===== src/rtl/opb_register_simulink2ppc_fifo.sv =====
// rtl/opb_register_simulink2ppc_fifo.sv - OPB slave draining a user-fed FIFO to the PowerPC (optional PEEK via OPB_S2P_PEEK_EN)
module opb_register_simulink2ppc_fifo #(
    parameter logic [31:0] C_BASEADDR   = 32'hFFFF_FFFF,
    parameter logic [31:0] C_HIGHADDR   = 32'h0000_0000,
    parameter int          C_OPB_AWIDTH = 32,
    parameter int          C_OPB_DWIDTH = 32,
    parameter int          C_FIFO_AW    = 4,
    parameter              C_FAMILY     = "virtex5"
) (
    input  logic        OPB_Clk,
    input  logic        OPB_Rst_n,
    input  logic [0:31] OPB_ABus,
    input  logic [0:3]  OPB_BE,
    input  logic [0:31] OPB_DBus,
    input  logic        OPB_RNW,
    input  logic        OPB_select,
    input  logic        OPB_seqAddr,
    output logic [0:31] Sl_DBus,
    output logic        Sl_xferAck,
    output logic        Sl_errAck,
    output logic        Sl_retry,
    output logic        Sl_toutSup,
    input  logic [31:0] user_data_in,
    input  logic        user_valid,
    output logic        user_full
);

    localparam int                 DEPTH     = 1 << C_FIFO_AW;
    localparam logic [C_FIFO_AW:0] DEPTH_CNT = (C_FIFO_AW + 1)'(DEPTH);

    localparam logic [1:0] S_IDLE = 2'd0;
    localparam logic [1:0] S_ACK  = 2'd1;
    localparam logic [1:0] S_WAIT = 2'd2;

    localparam logic [1:0] REG_DATA   = 2'd0;
    localparam logic [1:0] REG_STATUS = 2'd1;
    localparam logic [1:0] REG_CTRL   = 2'd2;
    localparam logic [1:0] REG_PEEK   = 2'd3;

    logic [1:0]  state;
    logic [1:0]  reg_q;
    logic        rnw_q;
    logic [1:0]  ctrl_q;

    logic [31:0] mem [0:DEPTH-1];
    logic [C_FIFO_AW-1:0] wr_ptr;
    logic [C_FIFO_AW-1:0] rd_ptr;
    logic [C_FIFO_AW:0]   count;
    logic [C_FIFO_AW:0]   count_next;
    logic        ovf_q;
    logic        unf_q;
    logic        full_q;

    logic [31:0] abus;
    logic [31:0] dbus;
    logic [31:0] addr_diff;
    logic        hit;
    logic        acc, rd_acc, wr_acc;
    logic        empty, full_cnt;
    logic        pop_req, pop, push, ovf_evt, unf_evt;
    logic        clr_ovf, clr_unf;
    logic [31:0] head;
    logic [31:0] rd_word;
    logic        unused_inputs;

    // Bus bit 0 is the MSB, so a straight assignment keeps MSB-to-MSB.
    assign abus      = OPB_ABus;
    assign dbus      = OPB_DBus;
    assign addr_diff = abus - C_BASEADDR;
    assign hit       = OPB_select && (abus >= C_BASEADDR) && (abus <= C_HIGHADDR);

    assign unused_inputs = &{1'b0, OPB_BE, OPB_seqAddr, dbus[31:4], dbus[1:0],
                             addr_diff[31:4], addr_diff[1:0]};

    always_ff @(posedge OPB_Clk or negedge OPB_Rst_n) begin
        if (!OPB_Rst_n) begin
            state  <= S_IDLE;
            reg_q  <= 2'd0;
            rnw_q  <= 1'b0;
            ctrl_q <= 2'd0;
        end else begin
            case (state)
                S_IDLE: if (hit) begin
                    state  <= S_ACK;
                    reg_q  <= addr_diff[3:2];
                    rnw_q  <= OPB_RNW;
                    ctrl_q <= dbus[3:2];
                end
                S_ACK:   state <= S_WAIT;
                S_WAIT:  if (!OPB_select) state <= S_IDLE;
                default: state <= S_IDLE;
            endcase
        end
    end

    assign acc    = (state == S_ACK);
    assign rd_acc = acc && rnw_q;
    assign wr_acc = acc && !rnw_q;

    assign empty    = (count == '0);
    assign full_cnt = (count == DEPTH_CNT);
    assign head     = mem[rd_ptr];

    // A pop frees a slot in the same cycle, so a full FIFO can still accept.
    assign pop_req = rd_acc && (reg_q == REG_DATA);
    assign pop     = pop_req && !empty;
    assign unf_evt = pop_req && empty;
    assign push    = user_valid && (!full_cnt || pop);
    assign ovf_evt = user_valid && !push;
    assign clr_ovf = wr_acc && (reg_q == REG_CTRL) && ctrl_q[0];
    assign clr_unf = wr_acc && (reg_q == REG_CTRL) && ctrl_q[1];

    always_comb begin
        count_next = count;
        case ({push, pop})
            2'b10:   count_next = count + 1'b1;
            2'b01:   count_next = count - 1'b1;
            default: count_next = count;
        endcase
    end

    always_ff @(posedge OPB_Clk) begin
        if (push) mem[wr_ptr] <= user_data_in;
    end

    always_ff @(posedge OPB_Clk or negedge OPB_Rst_n) begin
        if (!OPB_Rst_n) begin
            wr_ptr <= '0;
            rd_ptr <= '0;
            count  <= '0;
            full_q <= 1'b0;
            ovf_q  <= 1'b0;
            unf_q  <= 1'b0;
        end else begin
            if (push) wr_ptr <= wr_ptr + 1'b1;
            if (pop)  rd_ptr <= rd_ptr + 1'b1;
            count  <= count_next;
            full_q <= (count_next == DEPTH_CNT);
            // A new event in the same cycle as a clear keeps the flag set.
            if (ovf_evt)      ovf_q <= 1'b1;
            else if (clr_ovf) ovf_q <= 1'b0;
            if (unf_evt)      unf_q <= 1'b1;
            else if (clr_unf) unf_q <= 1'b0;
        end
    end

    always_comb begin
        rd_word = 32'h0;
        case (reg_q)
            REG_DATA:   rd_word = empty ? 32'h0 : head;
            REG_STATUS: rd_word = {16'h0, 8'(count), 4'h0, unf_q, ovf_q, full_cnt, empty};
`ifdef OPB_S2P_PEEK_EN
            REG_PEEK:   rd_word = empty ? 32'h0 : head;
`endif
            default:    rd_word = 32'h0;
        endcase
    end

    assign Sl_DBus    = rd_acc ? rd_word : 32'h0;
    assign Sl_xferAck = acc;
    assign Sl_errAck  = 1'b0;
    assign Sl_retry   = 1'b0;
    assign Sl_toutSup = 1'b0;
    assign user_full  = full_q;

endmodule


===== config.mk =====
export PLATFORM = ihp-sg13g2
export DESIGN_NAME = opb_register_simulink2ppc_fifo
export DESIGN_NICKNAME = d
export VERILOG_FILES = /design/src/rtl/opb_register_simulink2ppc_fifo.sv
export SDC_FILE = /design/constraint.sdc
export NUM_CORES = 1
export LEC_CHECK = 0
export ABC_CLOCK_PERIOD_IN_PS = 1200
export BUFFER_PORTS_ARGS = -buffer_cell sg13g2_buf_4
export CAP_MARGIN = 20
export CORE_UTILIZATION = 10
export DETAILED_ROUTE_END_ITERATION = 10
export PLACE_DENSITY_LB_ADDON = 0.2
export REMOVE_ABC_BUFFERS = 1
export SYNTH_ARGS = -nofsm -noshare
export SYNTH_HDL_FRONTEND = slang
export SYNTH_SLANG_ARGS = --single-unit

===== constraint.sdc =====
create_clock -name OPB_Clk -period 1.2 [get_ports OPB_Clk]
set_clock_uncertainty 0.2 [all_clocks]
set_input_delay 0.24 -clock OPB_Clk [delete_from_list [all_inputs] [get_ports OPB_Clk]]
set_output_delay 0.24 -clock OPB_Clk [all_outputs]
set_load 0.02 [all_outputs]

==> results.ini, run 1 <==
[pwr]
leakagePower_nw=470.3
power.density_nw_per_um2=889.7
peakVddDrop_v=0.001708

[route]
vias=249
drt_iter0_drc=4
antenna_left=0
remaining_drc_errors=0
wl_metal4_um=0
top_layer_used=Metal3
first_pass_iters=2
dr_wl_metal3_um=872
vias_per_cell=3.557
route.layer.metal2.wl_um=704
wl_per_cell_um=22.51
routed_wl_mm=1.576

[synthesis]
ys_ff_latch=8
syn_inst=64
yosys_warnings=1
ys_types=18
netlist_area_um2=898.1
ys_seq_area_share_pct=43.64
syn_avg_cell_area_um2=14.03
yosys_most_used_dff=dfrbpq_1

[cells_and_area]
area_growth_pct=8.687
diodes=0
fillerInstances=653
nNetsFinal=178
drive_gt1_share_pct=14.29

[floorplanning]
chipWidth_um=129.8
rows=24
dieArea_um2=16840
nWellTaps=0
initial_utilization_pct=10.52
die_y_um=129.8
coreArea_um2=8535
io_pins=143

[clock_tree]
clock_latency_ns=0.16
numCtsBuffers=3
cts_tree=built
cts_hold_buf=0
clock_path_buffers=2
cts.sinks=8
cts-root-buf=buf_4
cts_resized=0
clk_pin_slew_ns=0.03
h-tree-depth=1
cts_setup_buffers=0

[critical_path]
critPathKind=flip-flop to flip-flop
endpoint_kind=flip-flop
crit_chain=nand3_1 > nor2_1 > nand2_1 > xnor2_1
worstPathArrival_ns=0.89
startpoint_type=flip-flop
cp_slowest_cell=dfrbpq_1
required_ns=1.04
r2r_setup_slack_ns=0.15
critPathMaxStageDelay_ns=0.24
path_max_fanout=6

[grt]
grt_use_total_pct=1.320
grt_pass1_wl_mm=2.253
grt-ovfl-total=0
grt_max_degree=9
antenna_found_initial=0
grt_pass1_vias=302

[timing]
worst_slack_ns=0.1499
fin_tns_setup_ns=0
fmax_ghz=0.9523
setup_viol_count_final=0
max-slew-margin-rel_pct=95.00
rsz0062_at_grt=false
finalMaxSlewViolations=0
hold_violations=0
post-route-period-util_pct=87.50
final.min_clock_period_ns=1.050
drv_fanout=0
tightest_slew_ns=0.1254

[flow_run]
maxCapViolCount=0

[placed_design]
gp_congestion=0.5157
port_buffers=5
hpwl_mm=1.420
dp_slack_ns=0.1203

[min_path]
hp-class=primary input to flip-flop

[run_status]
status=finished, final reports clean

[cell type report]
class | instances | area [um^2] | area share, %
inverter | 1 | 5.443 | 0.5576
multi-input combinational | 17 | 201.4 | 20.63
tie | 36 | 261.3 | 26.77
clock buffer | 3 | 43.55 | 4.461
timing repair buffer | 5 | 72.58 | 7.435
sequential | 8 | 391.9 | 40.15
[routing by layer]
layer / up-vias / GRT usage, %
Metal1: 147 / -
Metal2: 102 / 2.533
Metal3: 0 / 2.699
Metal4: 0 / 0
Metal5: - / 0
[metrics by stage]
stage | power [mW] | cells | area, um^2 | util, % | hold WS [ns]
after detailed placement | 0.7219 | 67 | 932.6 | 10.93 | 0.08084
after global routing | 0.9196 | 70 | 976.1 | 11.44 | 0.06225
after global placement | 0.7225 | 67 | 932.6 | 10.93 | 0.08502
after floorplan | 0.6792 | 62 | 860.0 | - | 0.06809
final | 0.8684 | 70 | 976.1 | 11.44 | 0.06017
after CTS | 0.8697 | 70 | 976.1 | 11.44 | 0.06232
[critical path: cells and delay by family, from the launching register on]
family,cells,cell delay (ns)
and+or+nand+nor,3,0.38
DFF,1,0.24
xor gates and xnor gates,1,0.11
[cells by family (layout without fill, tap and decap cells)]
logic type             after synthesis  count (layout)  synth area share (%)
flip-flops                           8               8                 43.64
other                                1              36                0.8081
AND/OR/NAND/NOR                     11              11                 12.93
AO/OA/AOI/OAI                        1               1                 1.010
multiplexers                         1               1                 2.020
buffers and inverters               38               9                 33.13
XOR/XNOR                             4               4                 6.465
[registers in the layout, summed over array words and instances, names as in the netlist]
| name | flops |
|---|---|
| state | 2 |
| count | 5 |
| user_full | 1 |
[cell usage after synthesis (all sizes together) (2+ instances only)]
cell | n | area (um^2)
dfrbpq | 8 | 391.9
nand2b | 2 | 18.14
nor2 | 2 | 14.52
buf | 37 | 292.1
xnor2 | 3 | 43.55
nand2 | 2 | 14.52
[cells in the final DEF (no fill, tap or decap)]
| cell | netlist | layout |
|---|---|---|
| buf_4 | 1 | 8 |
| dfrbpq_1 | 8 | 8 |
| inv_1 | 1 | 1 |
| mux2_1 | 1 | 1 |
| nand2_1 | 2 | 2 |
| nand2b_1 | 2 | 2 |
| nand3_1 | 1 | 1 |
| nand3b_1 | 1 | 1 |
| nor2_1 | 2 | 2 |
| nor2b_1 | 1 | 1 |
| nor4_2 | 1 | 1 |
| o21ai_1 | 1 | 1 |
| or4_2 | 1 | 1 |
| tielo | 1 | 36 |
| xnor2_1 | 3 | 3 |
| xor2_1 | 1 | 1 |
[final timing paths]
kind                       startpoint  cells after the start        to
max in group asynchronous   OPB_Rst_n                      1  count[4]
min reg2reg                  count[2]                      1  count[2]
min                        OPB_select                      3  state[1]
min in group asynchronous   OPB_Rst_n                      1  count[3]
max                          count[0]                      4  count[4]
max reg2reg                  count[0]                      4  count[4]
[where the power goes]
group,switching [mW],internal [mW]
Sequential,0.0613,0.494
Clock,0.0543,0.0912
Combinational,0.0922,0.0747
No activity file was read; power rests on OpenSTA's default activity.
==> run 2: changes to the inputs <==
ABC_CLOCK_PERIOD_IN_PS = 1000   (was 1200)
clock period = 1 ns   (was 1.2 ns; I/O delays follow)
==> run 2 against run 1 <==
Compared with the run above:
- sequential power up 19%
- core utilization up 0.40 points
- sequential share of layout area down 1.2 points
- first-iteration DRC count up 25%
- non-clock buffer count up 4
- critical path depth down 2
- register-to-register slack worse by 0.07 ns
- cell count up 5.7%
- highest routed layer unchanged
==> results.ini, run 2 (same netlist as run 1, synthesis figures left out) <==
[run_status]
status=finished, final reports clean

[critical_path]
cp_slowest_cell=dfrbpq_1
crit_chain=nor2b_2 > buf_4
critPathMaxStageDelay_ns=0.18
critPathKind=flip-flop to output port
startpoint_type=flip-flop
endpoint_kind=output port
path_max_fanout=2
required_ns=0.60
worstPathArrival_ns=0.55

[floorplanning]
io_pins=143
dieArea_um2=16840
chipWidth_um=129.8
rows=24
nWellTaps=0
initial_utilization_pct=10.52
die_y_um=129.8
coreArea_um2=8535

[placed_design]
gp_congestion=0.5155
place_area_um2=961.6
port_buffers=5
hpwl_mm=1.472

[pwr]
combPwrFrac_pct=22.0
leakagePower_nw=469.7
p_switching_uw=258.8
report.power.total_mw=1.073
internal_power_uw=813.9
sequentialPowerShare_pct=61.4
swShare_pct=24.12
power_frac_clock_pct=16.7
power.density_nw_per_um2=1062
peakVddDrop_v=0.004368

[flow_run]
maxCapViolCount=0

[timing]
tightest_slew_ns=0.1029
fin_tns_setup_ns=0
finalMaxSlewViolations=0
final.min_clock_period_ns=0.9474
rsz0062_at_grt=false
setup_viol_count_final=0
post-route-period-util_pct=94.74
fmax_ghz=1.056
drv_fanout=0
hold_violations=0
max-slew-margin-rel_pct=95.90

[clock_tree]
clock_path_buffers=2
cts_setup_buffers=0
cts.sinks=8
cts_tree=built
clk_pin_slew_ns=0.04
numCtsBuffers=3
cts-root-buf=buf_4
h-tree-depth=1
clock_latency_ns=0.16

[route]
vias=258
first_pass_iters=2
remaining_drc_errors=0
wl_per_cell_um=22.58
antenna_left=0
routed_wl_mm=1.671
drt_iter0_drc=5
vias_per_cell=3.486

[grt]
metal4_usage_pct=0
grt_max_degree=9
grt_pass1_wl_mm=2.332
grt.busiest_layer=Metal3
antenna_found_initial=0
grt_pass1_vias=289
gr-usage-metal3_pct=2.822
use_metal2_pct=2.698
grt-ovfl-total=0
grt_use_total_pct=1.391

[cells_and_area]
final_common_cell=tielo
largest_register_ffs=5
drive_gt1_share_pct=16.22
nNetsFinal=182
design_area_um2=1011
regMostFlops=count
diodes=0
layout_common_cells=tielo (36), buf_4 (8), dfrbpq_1 (7)
fillerInstances=650
area_growth_pct=12.53

[min_path]
hp-class=primary input to flip-flop

run 2: layout make-up:
class                           instances  area (um^2)  share of cell area, %
Sequential cell                         8        393.7                  38.96
Tie cell                               36        261.3                  25.85
Multi-Input combinational cell         17        205.0                  20.29
Timing Repair Buffer                    9        101.6                  10.05
Clock buffer                            3        43.55                  4.309
Inverter                                1        5.443                 0.5386
run 2: worst max-delay path, delay by kind of cell (launching register included):
family	cells	cell delay [ns]
flip-flops	1	0.18
AND/OR/NAND/NOR	1	0.11
buffers and inverters	1	0.11
run 2: path summary, 6_finish.rpt:
| kind | slack, ns | startpoint | cells after the start | to |
|---|---|---|---|---|
| setup / recovery | 0.05 | state[0] | 2 | Sl_xferAck |
| hold / removal | 0.03 | user_valid | 3 | count[1] |
| setup reg to reg | 0.08 | count[0] | 4 | user_full |
| hold reg to reg | 0.09 | count[2] | 1 | count[2] |
| max in group asynchronous | 0.52 | OPB_Rst_n | 1 | state[0] |
| min in group asynchronous | 0.06 | OPB_Rst_n | 1 | count[1] |
run 2: metrics by stage:
step / instances / worst slack [ns] / util (%) / hold WS (ns)
final: 74 / 0.05259 / 11.84 / 0.02596
after global routing: 74 / 0.009212 / 11.84 / 0.02875
after CTS: 74 / 0.01326 / 11.78 / 0.02730
after detailed placement: 71 / 0.01833 / 11.27 / 0.08633
after global placement: 71 / 0.006354 / 11.27 / 0.08603
after floorplan: 62 / 0.05935 / - / 0.06809
run 2: layer usage:
layer / wire length (um) / vias to the layer above
Metal1: - / 154
Metal5: 0 / -
Metal2: 735 / 104
Metal4: 0 / 0
Metal3: 936 / 0
run 2: timing repair:
action	4_1_cts	5_1_grt
hold endpoints to repair	0	0
setup endpoints to repair	0	2
hold buffers	0	0
gates resized for setup	0	2
run 2: power groups by stage:
stage / Clock (mW) / Sequential [mW] / Combinational (mW)
global placement: 0 / 0.659 / 0.232
global route: 0.198 / 0.670 / 0.263
floorplan: 0 / 0.660 / 0.155
finish: 0.179 / 0.659 / 0.236
CTS: 0.186 / 0.655 / 0.231
detailed placement: 0 / 0.658 / 0.232
==> run 3: changes to the inputs <==
CORE_ASPECT_RATIO = 0.7   (was unset)
CORE_MARGIN = 30   (was unset)
==> run 3 against run 2 <==
Compared with the run above:
- first-iteration DRC count grew 100%
- core utilization is essentially flat
- cell count did not move
- highest routed layer unchanged
==> results.ini, run 3 (same netlist as run 1, synthesis figures left out) <==
[run_status]
status=finished, final reports clean

[placed_design]
dp_slack_ns=0.01344
hpwl_mm=1.934
place_area_um2=961.6
gp_congestion=0.5037
port_buffers=5
dp.cells=71

[timing]
setup_viol_count_final=0
post-route-period-util_pct=95.90
fmax_ghz=1.043
rsz0062_at_grt=false
final.min_clock_period_ns=0.9590
worst_slack_ns=0.04101
drv_fanout=0
tightest_slew_ns=0.1093
max-slew-margin-rel_pct=95.64
finalMaxSlewViolations=0
hold_violations=0

[cells_and_area]
fillerInstances=649
diodes=0
drive_gt1_share_pct=16.22
final_core_util_pct=11.87
design_area_um2=1012
final_common_cell=tielo
fin_cells=74
ff_latch_area_um2=391.9
area_growth_pct=12.73
regMostFlops=count
nNetsFinal=182
multi_input_area_um2=208.7
largest_register_ffs=5
layout_common_cells=tielo (36), buf_4 (8), dfrbpq_1 (8)

[critical_path]
critPathKind=flip-flop to output port
startpoint_type=flip-flop
crit_family=flip-flops
cp_slowest_cell=dfrbpq_1
required_ns=0.60
crit_chain=nor2b_2 > buf_4
endpoint_kind=output port
worstPathArrival_ns=0.56
crit_buf_inv=1
critPathMaxStageDelay_ns=0.18
path_max_fanout=2

[clock_tree]
h-tree-depth=1
clock_path_buffers=2
cts_tree=built
numCtsBuffers=3
cts.sinks=8
clk_pin_slew_ns=0.03
clock_latency_ns=0.16
cts_setup_buffers=0
cts_hold_buf=0
cts-root-buf=buf_4

[grt]
grt_pass1_wl_mm=2.937
grt_pass1_vias=309
grt-ovfl-total=0
grt_use_total_pct=1.261
grt_max_degree=9
antenna_found_initial=0

[floorplanning]
nWellTaps=0
die_y_um=139.3
io_pins=143
rows=20
chipWidth_um=173.3
coreArea_um2=8528
dieArea_um2=24130
initial_utilization_pct=10.53

[min_path]
hp-class=primary input to flip-flop

[pwr]
leakagePower_nw=468.2
peakVddDrop_v=0.005288
power.density_nw_per_um2=1067

[route]
wl_per_cell_um=29.26
drt_iter0_drc=10
first_pass_iters=2
vias=263
wl_metal4_um=0
routed_wl_mm=2.165
dr_wl_metal3_mm=1.061
vias_per_cell=3.554
route.layer.metal2.wl_mm=1.103
remaining_drc_errors=0
antenna_left=0

[flow_run]
maxCapViolCount=0

[run 3: cell types whose count changed in the layout (fill, tap and decap cells not counted)]
| cell | previous run | this run |
|---|---|---|
| nor2_1 | 2 | 1 |
| nor2_2 | 0 | 1 |
| dfrbpq_1 | 7 | 8 |
| dfrbpq_2 | 1 | 0 |
[run 3: timing repair]
| item | 4_1_cts | 5_1_grt |
|---|---|---|
| endpoints found under the setup margin | 0 | 2 |
| resized for setup | 0 | 2 |
| hold endpoints to repair | 0 | 0 |
[run 3: per-layer routing]
layer	vias to the layer above	GRT usage [%]	part of all wire (%)
Metal1	153	-	-
Metal3	0	2.260	49
Metal2	110	2.846	51
Metal4	0	0	0
Metal5	-	0	0
[run 3: worst paths after layout]
kind / from / to / slack [ns] / cells after the start
min: OPB_select / state[1] / 0.03 / 3
max: state[0] / Sl_xferAck / 0.04 / 2
max reg2reg: count[0] / count[4] / 0.07 / 4
min in group asynchronous: OPB_Rst_n / count[2] / 0.06 / 1
max in group asynchronous: OPB_Rst_n / state[1] / 0.52 / 1
min reg2reg: count[2] / count[2] / 0.10 / 1
[run 3: final cells by class]
type	count	share of cell area [%]
inverter	1	0.5376
tie	36	25.81
sequential	8	38.71
multi-input combinational	17	20.61
timing repair buffer	9	10.04
clock buffer	3	4.301
[run 3: power by group]
group / internal (mW) / switching [mW]
clock network: 0.110 / 0.0711
logic: 0.108 / 0.136
registers: 0.593 / 0.0623
[run 3: metrics by stage]
step / setup TNS (ns) / power [mW] / hold WS, ns
floorplan: 0 / 0.8150 / 0.06809
global placement: -0.003794 / 0.8933 / 0.08701
detailed placement: 0 / 0.8948 / 0.09033
CTS: 0 / 1.082 / 0.02342
global route: 0 / 1.148 / 0.02790
finish: 0 / 1.081 / 0.02555
[run 3: worst register-to-register path: cells and delay by family (launching register included)]
kind             cells  stage delay, ns
AND/OR/NAND/NOR      3            0.29
flip-flops           1            0.21
XOR/XNOR             1            0.10
